**src/rtl/pwm_pkg.sv**
```systemverilog
// Shared definitions for the PWM period/duty meter: FSM state encoding and
// the default measurement counter width.
package pwm_pkg;

    localparam int DEFAULT_WIDTH = 16;

    typedef enum logic [1:0] {
        IDLE    = 2'd0,
        MEASURE = 2'd1,
        TIMEOUT = 2'd2
    } state_t;

endpackage

```
**src/rtl/sync2.sv**
```systemverilog
// Two-flop synchronizer bringing an asynchronous level into the clk domain.
module sync2 (
    input  logic clk,
    input  logic rst_n,
    input  logic d,
    output logic q
);

    logic r_s1;
    logic r_s2;

    always_ff @(posedge clk or negedge rst_n) begin
        if (!rst_n) begin
            r_s1 <= 1'b0;
            r_s2 <= 1'b0;
        end else begin
            r_s1 <= d;
            r_s2 <= r_s1;
        end
    end

    assign q = r_s2;

endmodule

```
**src/rtl/pwm_meter.sv**
```systemverilog
// PWM meter: measures period (reported as period-1) and high time between
// successive rising edges of pwm_in, with a sticky timeout for stalled input.
module pwm_meter
    import pwm_pkg::*;
#(
    parameter int WIDTH = DEFAULT_WIDTH
) (
    input  logic             clk,
    input  logic             rst_n,
    input  logic             enable,
    input  logic             pwm_in,
    output logic [WIDTH-1:0] wave_length,
    output logic [WIDTH-1:0] high_time,
    output logic             valid,
    output logic             timeout,
    output logic             level
);

    localparam logic [WIDTH-1:0] CNT_ONE  = {{(WIDTH-1){1'b0}}, 1'b1};
    localparam logic [WIDTH-1:0] CNT_MAX  = {WIDTH{1'b1}};
    localparam logic [WIDTH-1:0] CNT_LAST = CNT_MAX - CNT_ONE;

    logic             w_s2;
    logic             w_rise;
    logic             r_s3;
    state_t           r_state;
    logic [WIDTH-1:0] r_cnt_p;
    logic [WIDTH-1:0] r_cnt_h;
    logic [WIDTH-1:0] r_wave_length;
    logic [WIDTH-1:0] r_high_time;
    logic             r_valid;
    logic             r_timeout;

    sync2 u_sync2 (
        .clk   (clk),
        .rst_n (rst_n),
        .d     (pwm_in),
        .q     (w_s2)
    );

    assign w_rise = w_s2 & ~r_s3;

    // The rise cycle itself counts as the first high cycle, hence cnt_h restarts at 1.
    always_ff @(posedge clk or negedge rst_n) begin
        if (!rst_n) begin
            r_s3          <= 1'b0;
            r_state       <= IDLE;
            r_cnt_p       <= '0;
            r_cnt_h       <= '0;
            r_wave_length <= '0;
            r_high_time   <= '0;
            r_valid       <= 1'b0;
            r_timeout     <= 1'b0;
        end else begin
            r_s3    <= w_s2;
            r_valid <= 1'b0;
            if (!enable) begin
                r_state <= IDLE;
                r_cnt_p <= '0;
                r_cnt_h <= '0;
            end else begin
                case (r_state)
                    IDLE: begin
                        if (w_rise) begin
                            r_state <= MEASURE;
                            r_cnt_p <= '0;
                            r_cnt_h <= CNT_ONE;
                        end else if (r_cnt_p == CNT_LAST) begin
                            r_cnt_p   <= CNT_MAX;
                            r_timeout <= 1'b1;
                            r_state   <= TIMEOUT;
                        end else begin
                            r_cnt_p <= r_cnt_p + CNT_ONE;
                        end
                    end
                    MEASURE: begin
                        if (w_rise) begin
                            r_wave_length <= r_cnt_p;
                            r_high_time   <= r_cnt_h;
                            r_valid       <= 1'b1;
                            r_timeout     <= 1'b0;
                            r_cnt_p       <= '0;
                            r_cnt_h       <= CNT_ONE;
                        end else begin
                            if (r_cnt_p == CNT_LAST) begin
                                r_cnt_p   <= CNT_MAX;
                                r_timeout <= 1'b1;
                                r_state   <= TIMEOUT;
                            end else begin
                                r_cnt_p <= r_cnt_p + CNT_ONE;
                            end
                            if (w_s2 && (r_cnt_h != CNT_MAX)) begin
                                r_cnt_h <= r_cnt_h + CNT_ONE;
                            end
                        end
                    end
                    TIMEOUT: begin
                        // Timeout stays asserted until a full period produces a result.
                        if (w_rise) begin
                            r_state <= MEASURE;
                            r_cnt_p <= '0;
                            r_cnt_h <= CNT_ONE;
                        end
                    end
                    default: begin
                        r_state <= IDLE;
                        r_cnt_p <= '0;
                        r_cnt_h <= '0;
                    end
                endcase
            end
        end
    end

    assign wave_length = r_wave_length;
    assign high_time   = r_high_time;
    assign valid       = r_valid;
    assign timeout     = r_timeout;
    assign level       = w_s2;

endmodule

```
**config.mk**
```make
export PLATFORM = ihp-sg13g2
export DESIGN_NAME = pwm_meter
export DESIGN_NICKNAME = d
export VERILOG_FILES = /design/src/rtl/pwm_pkg.sv /design/src/rtl/sync2.sv /design/src/rtl/pwm_meter.sv
export SDC_FILE = /design/constraint.sdc
export NUM_CORES = 1
export LEC_CHECK = 0
export BUFFER_PORTS_ARGS = -buffer_cell sg13g2_buf_2
export CORE_ASPECT_RATIO = 0.8
export CORE_MARGIN = 18
export CORE_UTILIZATION = 52
export CTS_BUF_LIST = sg13g2_buf_8
export DETAILED_ROUTE_END_ITERATION = 10
export HOLD_SLACK_MARGIN = 0.06
export PLACE_DENSITY = 0.77
export SETUP_SLACK_MARGIN = 0.15
export SYNTH_ARGS = -nofsm -noshare
export SYNTH_HDL_FRONTEND = slang
export SYNTH_SLANG_ARGS = --single-unit
```
**constraint.sdc**
```tcl
create_clock -name clk -period 1.3 [get_ports clk]
set_clock_uncertainty 0.2 [all_clocks]
set_input_delay 0.195 -clock clk [delete_from_list [all_inputs] [get_ports clk]]
set_output_delay 0.195 -clock clk [all_outputs]
set_load 0.005 [all_outputs]
```
**ihp-sg13g2_excerpts/config.mk**
```make
# Some lines of ihp-sg13g2/config.mk
# The design's config.mk overrides what is set with ?=.
export DONT_USE_CELLS += \
sg13g2_lgcp_1 \
sg13g2_sighold \
sg13g2_slgcp_1 \
sg13g2_dfrbp_2
export IO_PLACER_V ?= Metal2
export IO_PLACER_H ?= Metal3
export CORE_MARGIN ?= 17.5
export PLACE_DENSITY ?= 0.65
export MIN_ROUTING_LAYER    ?= Metal2
export MAX_ROUTING_LAYER    ?= Metal5
```
**ihp-sg13g2_excerpts/tech.lef**
```lef
# Some lines of ihp-sg13g2/lef/sg13g2_tech.lef
LAYER Metal2
  TYPE ROUTING ;
  DIRECTION VERTICAL ;
  PITCH 0.48 ;
  WIDTH 0.20 ;
END Metal2
LAYER Metal3
  TYPE ROUTING ;
  DIRECTION HORIZONTAL ;
  PITCH 0.42 ;
  WIDTH 0.20 ;
END Metal3
LAYER Metal4
  TYPE ROUTING ;
  DIRECTION VERTICAL ;
  PITCH 0.48 ;
  WIDTH 0.20 ;
END Metal4
LAYER Metal5
  TYPE ROUTING ;
  DIRECTION HORIZONTAL ;
  PITCH 0.42 ;
  WIDTH 0.20 ;
END Metal5
# Some lines of ihp-sg13g2/lef/sg13g2_stdcell.lef
SITE CoreSite
  CLASS CORE ;
  SIZE 0.48 BY 3.78 ;
END CoreSite
```
**ihp-sg13g2_excerpts/setRC.tcl**
```tcl
# Some lines of ihp-sg13g2/setRC.tcl
# Resistance in kohm and capacitance in pF, per um of wire. Final timing uses extracted values instead.
set_layer_rc -layer Metal2 -resistance 2.53519E-03 -capacitance 1.69121E-04
set_layer_rc -layer Metal3 -resistance 1.54329E-03 -capacitance 1.82832E-04
set_layer_rc -layer Metal4 -resistance 6.31424E-04 -capacitance 1.66454E-04
set_layer_rc -layer Metal5 -resistance 6.84051E-04 -capacitance 8.57431E-05
set_wire_rc -signal -resistance 2.07259E-03 -capacitance 1.73072E-04
set_wire_rc -clock -resistance 2.48603E-03 -capacitance 1.44812E-04
```
**ihp-sg13g2_excerpts/cells.lib**
```liberty
/* Excerpt of the cell library that the flow read, with its values unchanged. Cells: for some kinds
   of gate, the type with the most total area after synthesis. Some cells of the worst setup path
   after synthesis are included. Some of that path's arcs have their delay table, with only the
   index points near the path's slews and loads. Where several tables fit an arc's edges, the
   slowest sets its delay; tables that set no delay on this path are left out. Further tables are
   examples, with their first few index points only. Other cells, attributes and tables are omitted.
   */
/* ihp-sg13g2/lib/sg13g2_stdcell_typ_1p20V_25C.lib */
library (sg13g2_stdcell_typ_1p20V_25C) {
  delay_model : table_lookup;
  capacitive_load_unit (1,pf);
  leakage_power_unit : "1pW";
  time_unit : "1ns";
  voltage_unit : "1V";
  input_threshold_pct_fall : 50;
  input_threshold_pct_rise : 50;
  nom_temperature : 25;
  nom_voltage : 1.2;
  output_threshold_pct_fall : 50;
  output_threshold_pct_rise : 50;
  slew_lower_threshold_pct_fall : 20;
  slew_lower_threshold_pct_rise : 20;
  slew_upper_threshold_pct_fall : 80;
  slew_upper_threshold_pct_rise : 80;
  operating_conditions (sg13g2_stdcell_typ_1p20V_25C) {
    process : 1;
    temperature : 25;
    voltage : 1.2;
  }
  power_lut_template (POWER_7x7ds1) {
    variable_1 : input_transition_time;
    variable_2 : total_output_net_capacitance;
  }
  lu_table_template (TIMING_DELAY_7x7ds1) {
    variable_1 : input_net_transition;
    variable_2 : total_output_net_capacitance;
  }
  power_lut_template (passive_POWER_7x1ds1) {
    variable_1 : input_transition_time;
  }
  cell (sg13g2_a21oi_1) {
    area : 9.072;
    cell_leakage_power : 114.477;
    pin (Y) {
      direction : "output";
      function : "!((A1*A2)+B1)";
    }
    pin (A1) {
      direction : "input";
      capacitance : 0.00301392;
    }
    pin (A2) {
      direction : "input";
      capacitance : 0.00304949;
    }
    pin (B1) {
      direction : "input";
      capacitance : 0.00287829;
    }
  }
  cell (sg13g2_a221oi_1) {
    area : 14.5152;
    pin (Y) {
      direction : "output";
      function : "!((A1*A2)+(B1*B2)+C1)";
      timing () {
        related_pin : "A2";
        timing_sense : negative_unate;
        timing_type : combinational;
        when : "(A1 * B1 * !B2 * !C1)";
        cell_rise (TIMING_DELAY_7x7ds1) {
          index_1 ("0.0186, 0.0966");
          index_2 ("0.001, 0.0234");
          values ( \
            "0.118621, 0.318279", \
            "0.148888, 0.349803" \
          );
        }
      }
    }
    pin (A1) {
      direction : "input";
      capacitance : 0.00296655;
    }
    pin (A2) {
      direction : "input";
      capacitance : 0.00300247;
    }
    pin (B1) {
      direction : "input";
      capacitance : 0.00292453;
    }
    pin (B2) {
      direction : "input";
      capacitance : 0.00302059;
    }
    pin (C1) {
      direction : "input";
      capacitance : 0.0028559;
    }
  }
  cell (sg13g2_and2_1) {
    area : 9.072;
    cell_leakage_power : 137.61;
    pin (X) {
      direction : "output";
      function : "(A*B)";
    }
    pin (A) {
      direction : "input";
      capacitance : 0.00254256;
    }
    pin (B) {
      direction : "input";
      capacitance : 0.00253612;
    }
  }
  cell (sg13g2_dfrbpq_1) {
    area : 48.9888;
    cell_leakage_power : 510.516;
    pin (Q) {
      direction : "output";
      function : "IQ";
      timing () {
        related_pin : "CLK";
        timing_sense : non_unate;
        timing_type : rising_edge;
        cell_rise (TIMING_DELAY_7x7ds1) {
          index_1 ("0.0186, 0.0966");
          index_2 ("0.001, 0.0234, 0.039");
          values ( \
            "0.156312, 0.221556, 0.264872", \
            "0.193883, 0.259702, 0.303134" \
          );
        }
      }
    }
    pin (CLK) {
      direction : "input";
      capacitance : 0.00276968;
      internal_power () {
        rise_power (passive_POWER_7x1ds1) {
          index_1 ("0.0186, 0.0966, 0.174");
          values ( \
            "0.0110468, 0.0106605, 0.0106869" \
          );
        }
      }
    }
    pin (D) {
      direction : "input";
      capacitance : 0.00141962;
    }
    pin (RESET_B) {
      direction : "input";
      capacitance : 0.00508666;
    }
    ff (IQ,IQN) {
      clear : "RESET_B'";
      clocked_on : "CLK";
      next_state : "D";
    }
  }
  cell (sg13g2_mux2_1) {
    area : 18.144;
    cell_leakage_power : 246.339;
    pin (X) {
      direction : "output";
      function : "(!S*A0)+(S*A1)";
      internal_power () {
        related_pin : "S";
        rise_power (POWER_7x7ds1) {
          index_1 ("0.0186, 0.0966");
          index_2 ("0.001, 0.0234");
          values ( \
            "0.00907677, 0.00945737", \
            "0.00898543, 0.00934673" \
          );
        }
      }
    }
    pin (A0) {
      direction : "input";
      capacitance : 0.00278055;
    }
    pin (A1) {
      direction : "input";
      capacitance : 0.00288461;
    }
    pin (S) {
      direction : "input";
      capacitance : 0.00505031;
    }
  }
  cell (sg13g2_nand3_1) {
    area : 9.072;
    pin (Y) {
      direction : "output";
      function : "!(A*B*C)";
      timing () {
        related_pin : "C";
        timing_sense : negative_unate;
        timing_type : combinational;
        cell_fall (TIMING_DELAY_7x7ds1) {
          index_1 ("0.0966, 0.174, 0.3294");
          index_2 ("0.001, 0.0234, 0.039");
          values ( \
            "0.0828929, 0.223763, 0.317191", \
            "0.099889, 0.250183, 0.344842", \
            "0.123249, 0.295429, 0.395541" \
          );
        }
      }
    }
    pin (A) {
      direction : "input";
      capacitance : 0.00287977;
    }
    pin (B) {
      direction : "input";
      capacitance : 0.00300949;
    }
    pin (C) {
      direction : "input";
      capacitance : 0.00297917;
    }
  }
  cell (sg13g2_nand4_1) {
    area : 10.8864;
    pin (Y) {
      direction : "output";
      function : "!(A*B*C*D)";
      timing () {
        related_pin : "C";
        timing_sense : negative_unate;
        timing_type : combinational;
        cell_fall (TIMING_DELAY_7x7ds1) {
          index_1 ("0.0966, 0.174");
          index_2 ("0.001, 0.0234");
          values ( \
            "0.10484, 0.287102", \
            "0.122763, 0.31317" \
          );
        }
      }
    }
    pin (A) {
      direction : "input";
      capacitance : 0.00287103;
    }
    pin (B) {
      direction : "input";
      capacitance : 0.00301034;
    }
    pin (C) {
      direction : "input";
      capacitance : 0.00302907;
    }
    pin (D) {
      direction : "input";
      capacitance : 0.00299934;
    }
  }
  cell (sg13g2_nor2_1) {
    area : 7.2576;
    cell_leakage_power : 82.9235;
    pin (Y) {
      direction : "output";
      function : "!(A+B)";
    }
    pin (A) {
      direction : "input";
      capacitance : 0.00304068;
    }
    pin (B) {
      direction : "input";
      capacitance : 0.00291906;
    }
  }
  cell (sg13g2_nor4_2) {
    area : 21.7728;
    pin (Y) {
      direction : "output";
      function : "!(A+B+C+D)";
      timing () {
        related_pin : "C";
        timing_sense : negative_unate;
        timing_type : combinational;
        cell_rise (TIMING_DELAY_7x7ds1) {
          index_1 ("0.174, 0.3294, 0.6408");
          index_2 ("0.001, 0.0468");
          values ( \
            "0.13108, 0.416917", \
            "0.153907, 0.466131", \
            "0.184139, 0.555214" \
          );
        }
      }
    }
    pin (A) {
      direction : "input";
      capacitance : 0.00575888;
    }
    pin (B) {
      direction : "input";
      capacitance : 0.00571716;
    }
    pin (C) {
      direction : "input";
      capacitance : 0.00567206;
    }
    pin (D) {
      direction : "input";
      capacitance : 0.00553397;
    }
  }
}
```
# Cells and area after synthesis, for the excerpt's cell types
[synth_cell_usage]
columns = ["cell", "count", "total_area_um2"]
rows = [
  ["dfrbpq_1", 71, 3478.2],
  ["mux2_1", 43, 780.2],
  ["a21oi_1", 19, 172.4],
  ["nor2_1", 22, 159.7],
  ["and2_1", 17, 154.2],
  ["nand3_1", 16, 145.2],
  ["nand4_1", 10, 108.9],
  ["nor4_2", 3, 65.3],
  ["a221oi_1", 3, 43.5],
  ["other types (17)", 110, 1030.5],
  ["total", 314, 6138.0],
]

# Slew, load and delay along the worst setup path after synthesis
# OpenSTA, ideal clock, no wires.
[synth_path_start]
path_kind = "flip-flop to flip-flop"
launch_clock_arrival_ns = 0.0000
[synth_arcs]
columns = ["cell", "arc", "edge_in_out", "input_transition_ns", "fanout", "output_load_pF", "arc_delay_ns", "t_out_ns"]
rows = [
  ["dfrbpq_1", "CLK to Q", "rise to rise", 0.0000, 8, 0.0232, 0.2117, 0.2117],
  ["nand4_1", "C to Y", "rise to fall", 0.1022, 6, 0.0226, 0.2821, 0.4938],
  ["nor4_2", "C to Y", "fall to rise", 0.2767, 7, 0.0206, 0.2757, 0.7695],
  ["nand3_1", "C to Y", "rise to fall", 0.2521, 1, 0.0030, 0.1257, 0.8952],
  ["a221oi_1", "A2 to Y", "fall to rise", 0.0701, 1, 0.0014, 0.1423, 1.0375],
]
[synth_capture]
arrival_ns = 1.0375
required_time_ns = 0.9616
slack_ns = -0.0759

==> flow_summary.toml <==
[detailed_routing]
antenna_left = 0
drc = 0
drt_pre_antenna_iters = 4
drtIter0Drc = 244
avgViaCountPerCell = 6.254
routedWlPerCell_um = 26.25
num_vias = 3083
wl_um = 12940

[logic_synthesis]
synthDistinctLibCells = 26
synth-seq-area-share = 0.5667
yosysWarningCount = 1
synth_ff_type = "dfrbpq_1"
avgSynthCellArea_um2 = 19.55
synthCells = 314
synth_seq_cells = 71
synth_nets = 318
netlist_area_um2 = 6138

[cells_and_area]
final_common_cell = "buf_1"
final_core_util = 0.7395
diodes = 0
drive_gt1_frac = 0.2982
final_cell_mix = "72 x buf_1, 59 x dfrbpq_1, 58 x buf_2, 43 x mux2_1, 34 x buf_8"
syn2layout_area_growth_pct = 37.72
layout.nets = 484

[pwr]
p_int_mw = 4.087
p_sw_mw = 0.7576
combPwrFrac = 0.047
power_per_cell_area_nw_per_um2 = 573.1
seqPwrFrac = 0.620
swShare = 0.1564
clockPowerShare = 0.332
power_mw = 4.845
p_leak_nw = 262.5
vdd_drop_max_uv = 6907

[timing]
rsz0062_at_grt = "yes"
drv_fanout = 1
worst_pin_slew_ns = 0.2535
holdWs_ns = 0.09952
relSlewSlack = 0.8989
max_freq_mhz = 759.4
finalSetupViolCount = 3
final.min_clock_period_ns = 1.317
hold_viol = 0
period_share = 1.013
fin_ws_ns = -0.01690
finalMaxSlewViolations = 0
tns_ns = -0.02217

[worst_setup_path]
cp_slowest_cell = "dfrbpq_2"
max_stage_delay_ns = 0.20
crit_arrival_ns = 1.21
r2r_slack_ns = -0.02
path_max_fanout = 7
endpoint_kind = "flip-flop"
crit_path_frequent_cell = "nor4_2"
worstSetupStartpointType = "flip-flop"
worstPathRequired_ns = 1.19
cp.buffers_inverters = 3
cpLargestDelayFamily = "simple AND/OR/NAND/NOR gates"
critPathKind = "reg2reg"
worstPathCellList = "nand4_1 > buf_2 > nor4_2 > buf_4 > buf_8 > nor2_2 > nor4_2"

[placed_design]
place.gp.congestion = 0.4817
port_buffers = 38
post-dp-hpwl_um = 8120

[clock_tree]
clkSinkCount = 71
cts_buffer_depth = 2
cts_tree = "built"
path_clk_slew_ns = 0.03
cts_made_buffers = 17
htreeDepth = 4
root_buffer = "buf_8"
clk_latency_ns = 0.23

[floorplan]
die-area_um2 = 20970
die_y_um = 133.2
start_util = 0.5370
num_io_pins = 39
n_tap_cell = 0
rows = 25
core_area_um2 = 11430
die_w_um = 157.5

[global_route]
grt_use_total = 0.08209
grt-busiest-layer = "Metal2"
use_metal3 = 0.1349
grt_use_metal4 = 0.0004336
antenna_found_initial = 0
overflow = 0
use_metal2 = 0.1994
grt_pass1_vias = 3089
grt_max_degree = 17
grt_pass1_wl_um = 19540

[status]
violations = "fanout limit, setup timing"
status = "finished with violations"

[flow_run]
cap_violations = 0

[hold_path]
min_path_type = "in2reg"
stage by stage:
step	instances	setup WS, ns	instance area, µm²
floorplan	314	-0.03966	6316
global placement	415	0.006330	7149
detailed placement	415	-0.02376	7149
CTS	479	0.03403	8143
global route	493	-0.07330	8453
finish	493	-0.01690	8453
tightest hold or removal path, delay by kind of cell:
kind	cells	cell delay (ns)
AND/OR/NAND/NOR	1	0.09
AO/OA/AOI/OAI	1	0.05
buffers and inverters	2	0.16
sequential cells by signal, summed over array words and instances, names as in the netlist, 2 cells and up:
register     flops
r_cnt_p         16
wave_length     16
high_time       16
r_cnt_h         16
r_state          2
cells in the mapped netlist (all sizes together) (4+ instances only):
library cell | instances | area [µm²]
nand3 | 16 | 145.2
inv | 13 | 70.76
or3 | 4 | 50.80
and2 | 17 | 154.2
a21oi | 19 | 172.4
nand2 | 15 | 108.9
nor3 | 16 | 145.2
nand4 | 10 | 108.9
dfrbpq | 71 | 3478
buf | 15 | 132.5
and4 | 9 | 130.6
nor2b | 4 | 36.29
mux2 | 43 | 780.2
nor2 | 22 | 159.7
o21ai | 14 | 127.0
nor4 | 9 | 130.6
worst paths after layout:
kind / start / to / depth (start not counted)
setup / recovery: r_cnt_h[2] / r_cnt_h[10] / 7
hold / removal: enable / r_state[1] / 4
setup reg to reg: r_cnt_h[2] / r_cnt_h[10] / 7
hold reg to reg: high_time[12] / high_time[12] / 1
max in group asynchronous: rst_n / high_time[8] / 4
min in group asynchronous: rst_n / r_cnt_p[8] / 3
layer usage:
layer,vias up,wire (µm)
Metal4,2,718
Metal2,1424,6610
Metal5,-,2
Metal1,1533,-
Metal3,124,5608
layout make-up:
class                           instances  area [µm²]
Clock buffer                           17       401.0
Clock inverter                         15       81.65
Sequential cell                        71        3500
Timing Repair Buffer                  162        1767
Multi-Input combinational cell        215        2633
Fill cell                             442        2977
Inverter                               13       70.76
power groups by stage:
stage	logic, mW	clock network, mW	registers [mW]
after floorplan	0.0783	0	3.03
after global placement	0.176	0	3.03
after detailed placement	0.180	0	3.03
after CTS	0.212	1.63	3.00
after global routing	0.249	1.73	3.01
final	0.229	1.61	3.01
repair_timing:
action,in CTS,in global routing
hold buffers,4,0
gates resized for setup,35,32
pin swaps,32,18
hold endpoints to repair,7,0
endpoints found under the setup margin,66,66
setup buffers,28,14
logic make-up (layout without fill, tap and decap cells):
family,Yosys count,count (layout),synth area share
AO/OA/AOI/OAI,38,38,0.05940
buffers and inverters,28,207,0.03311
flip-flops,71,71,0.5667
multiplexers,43,43,0.1271
AND/OR/NAND/NOR,134,134,0.2137
Power figures use the tool's default switching activity.
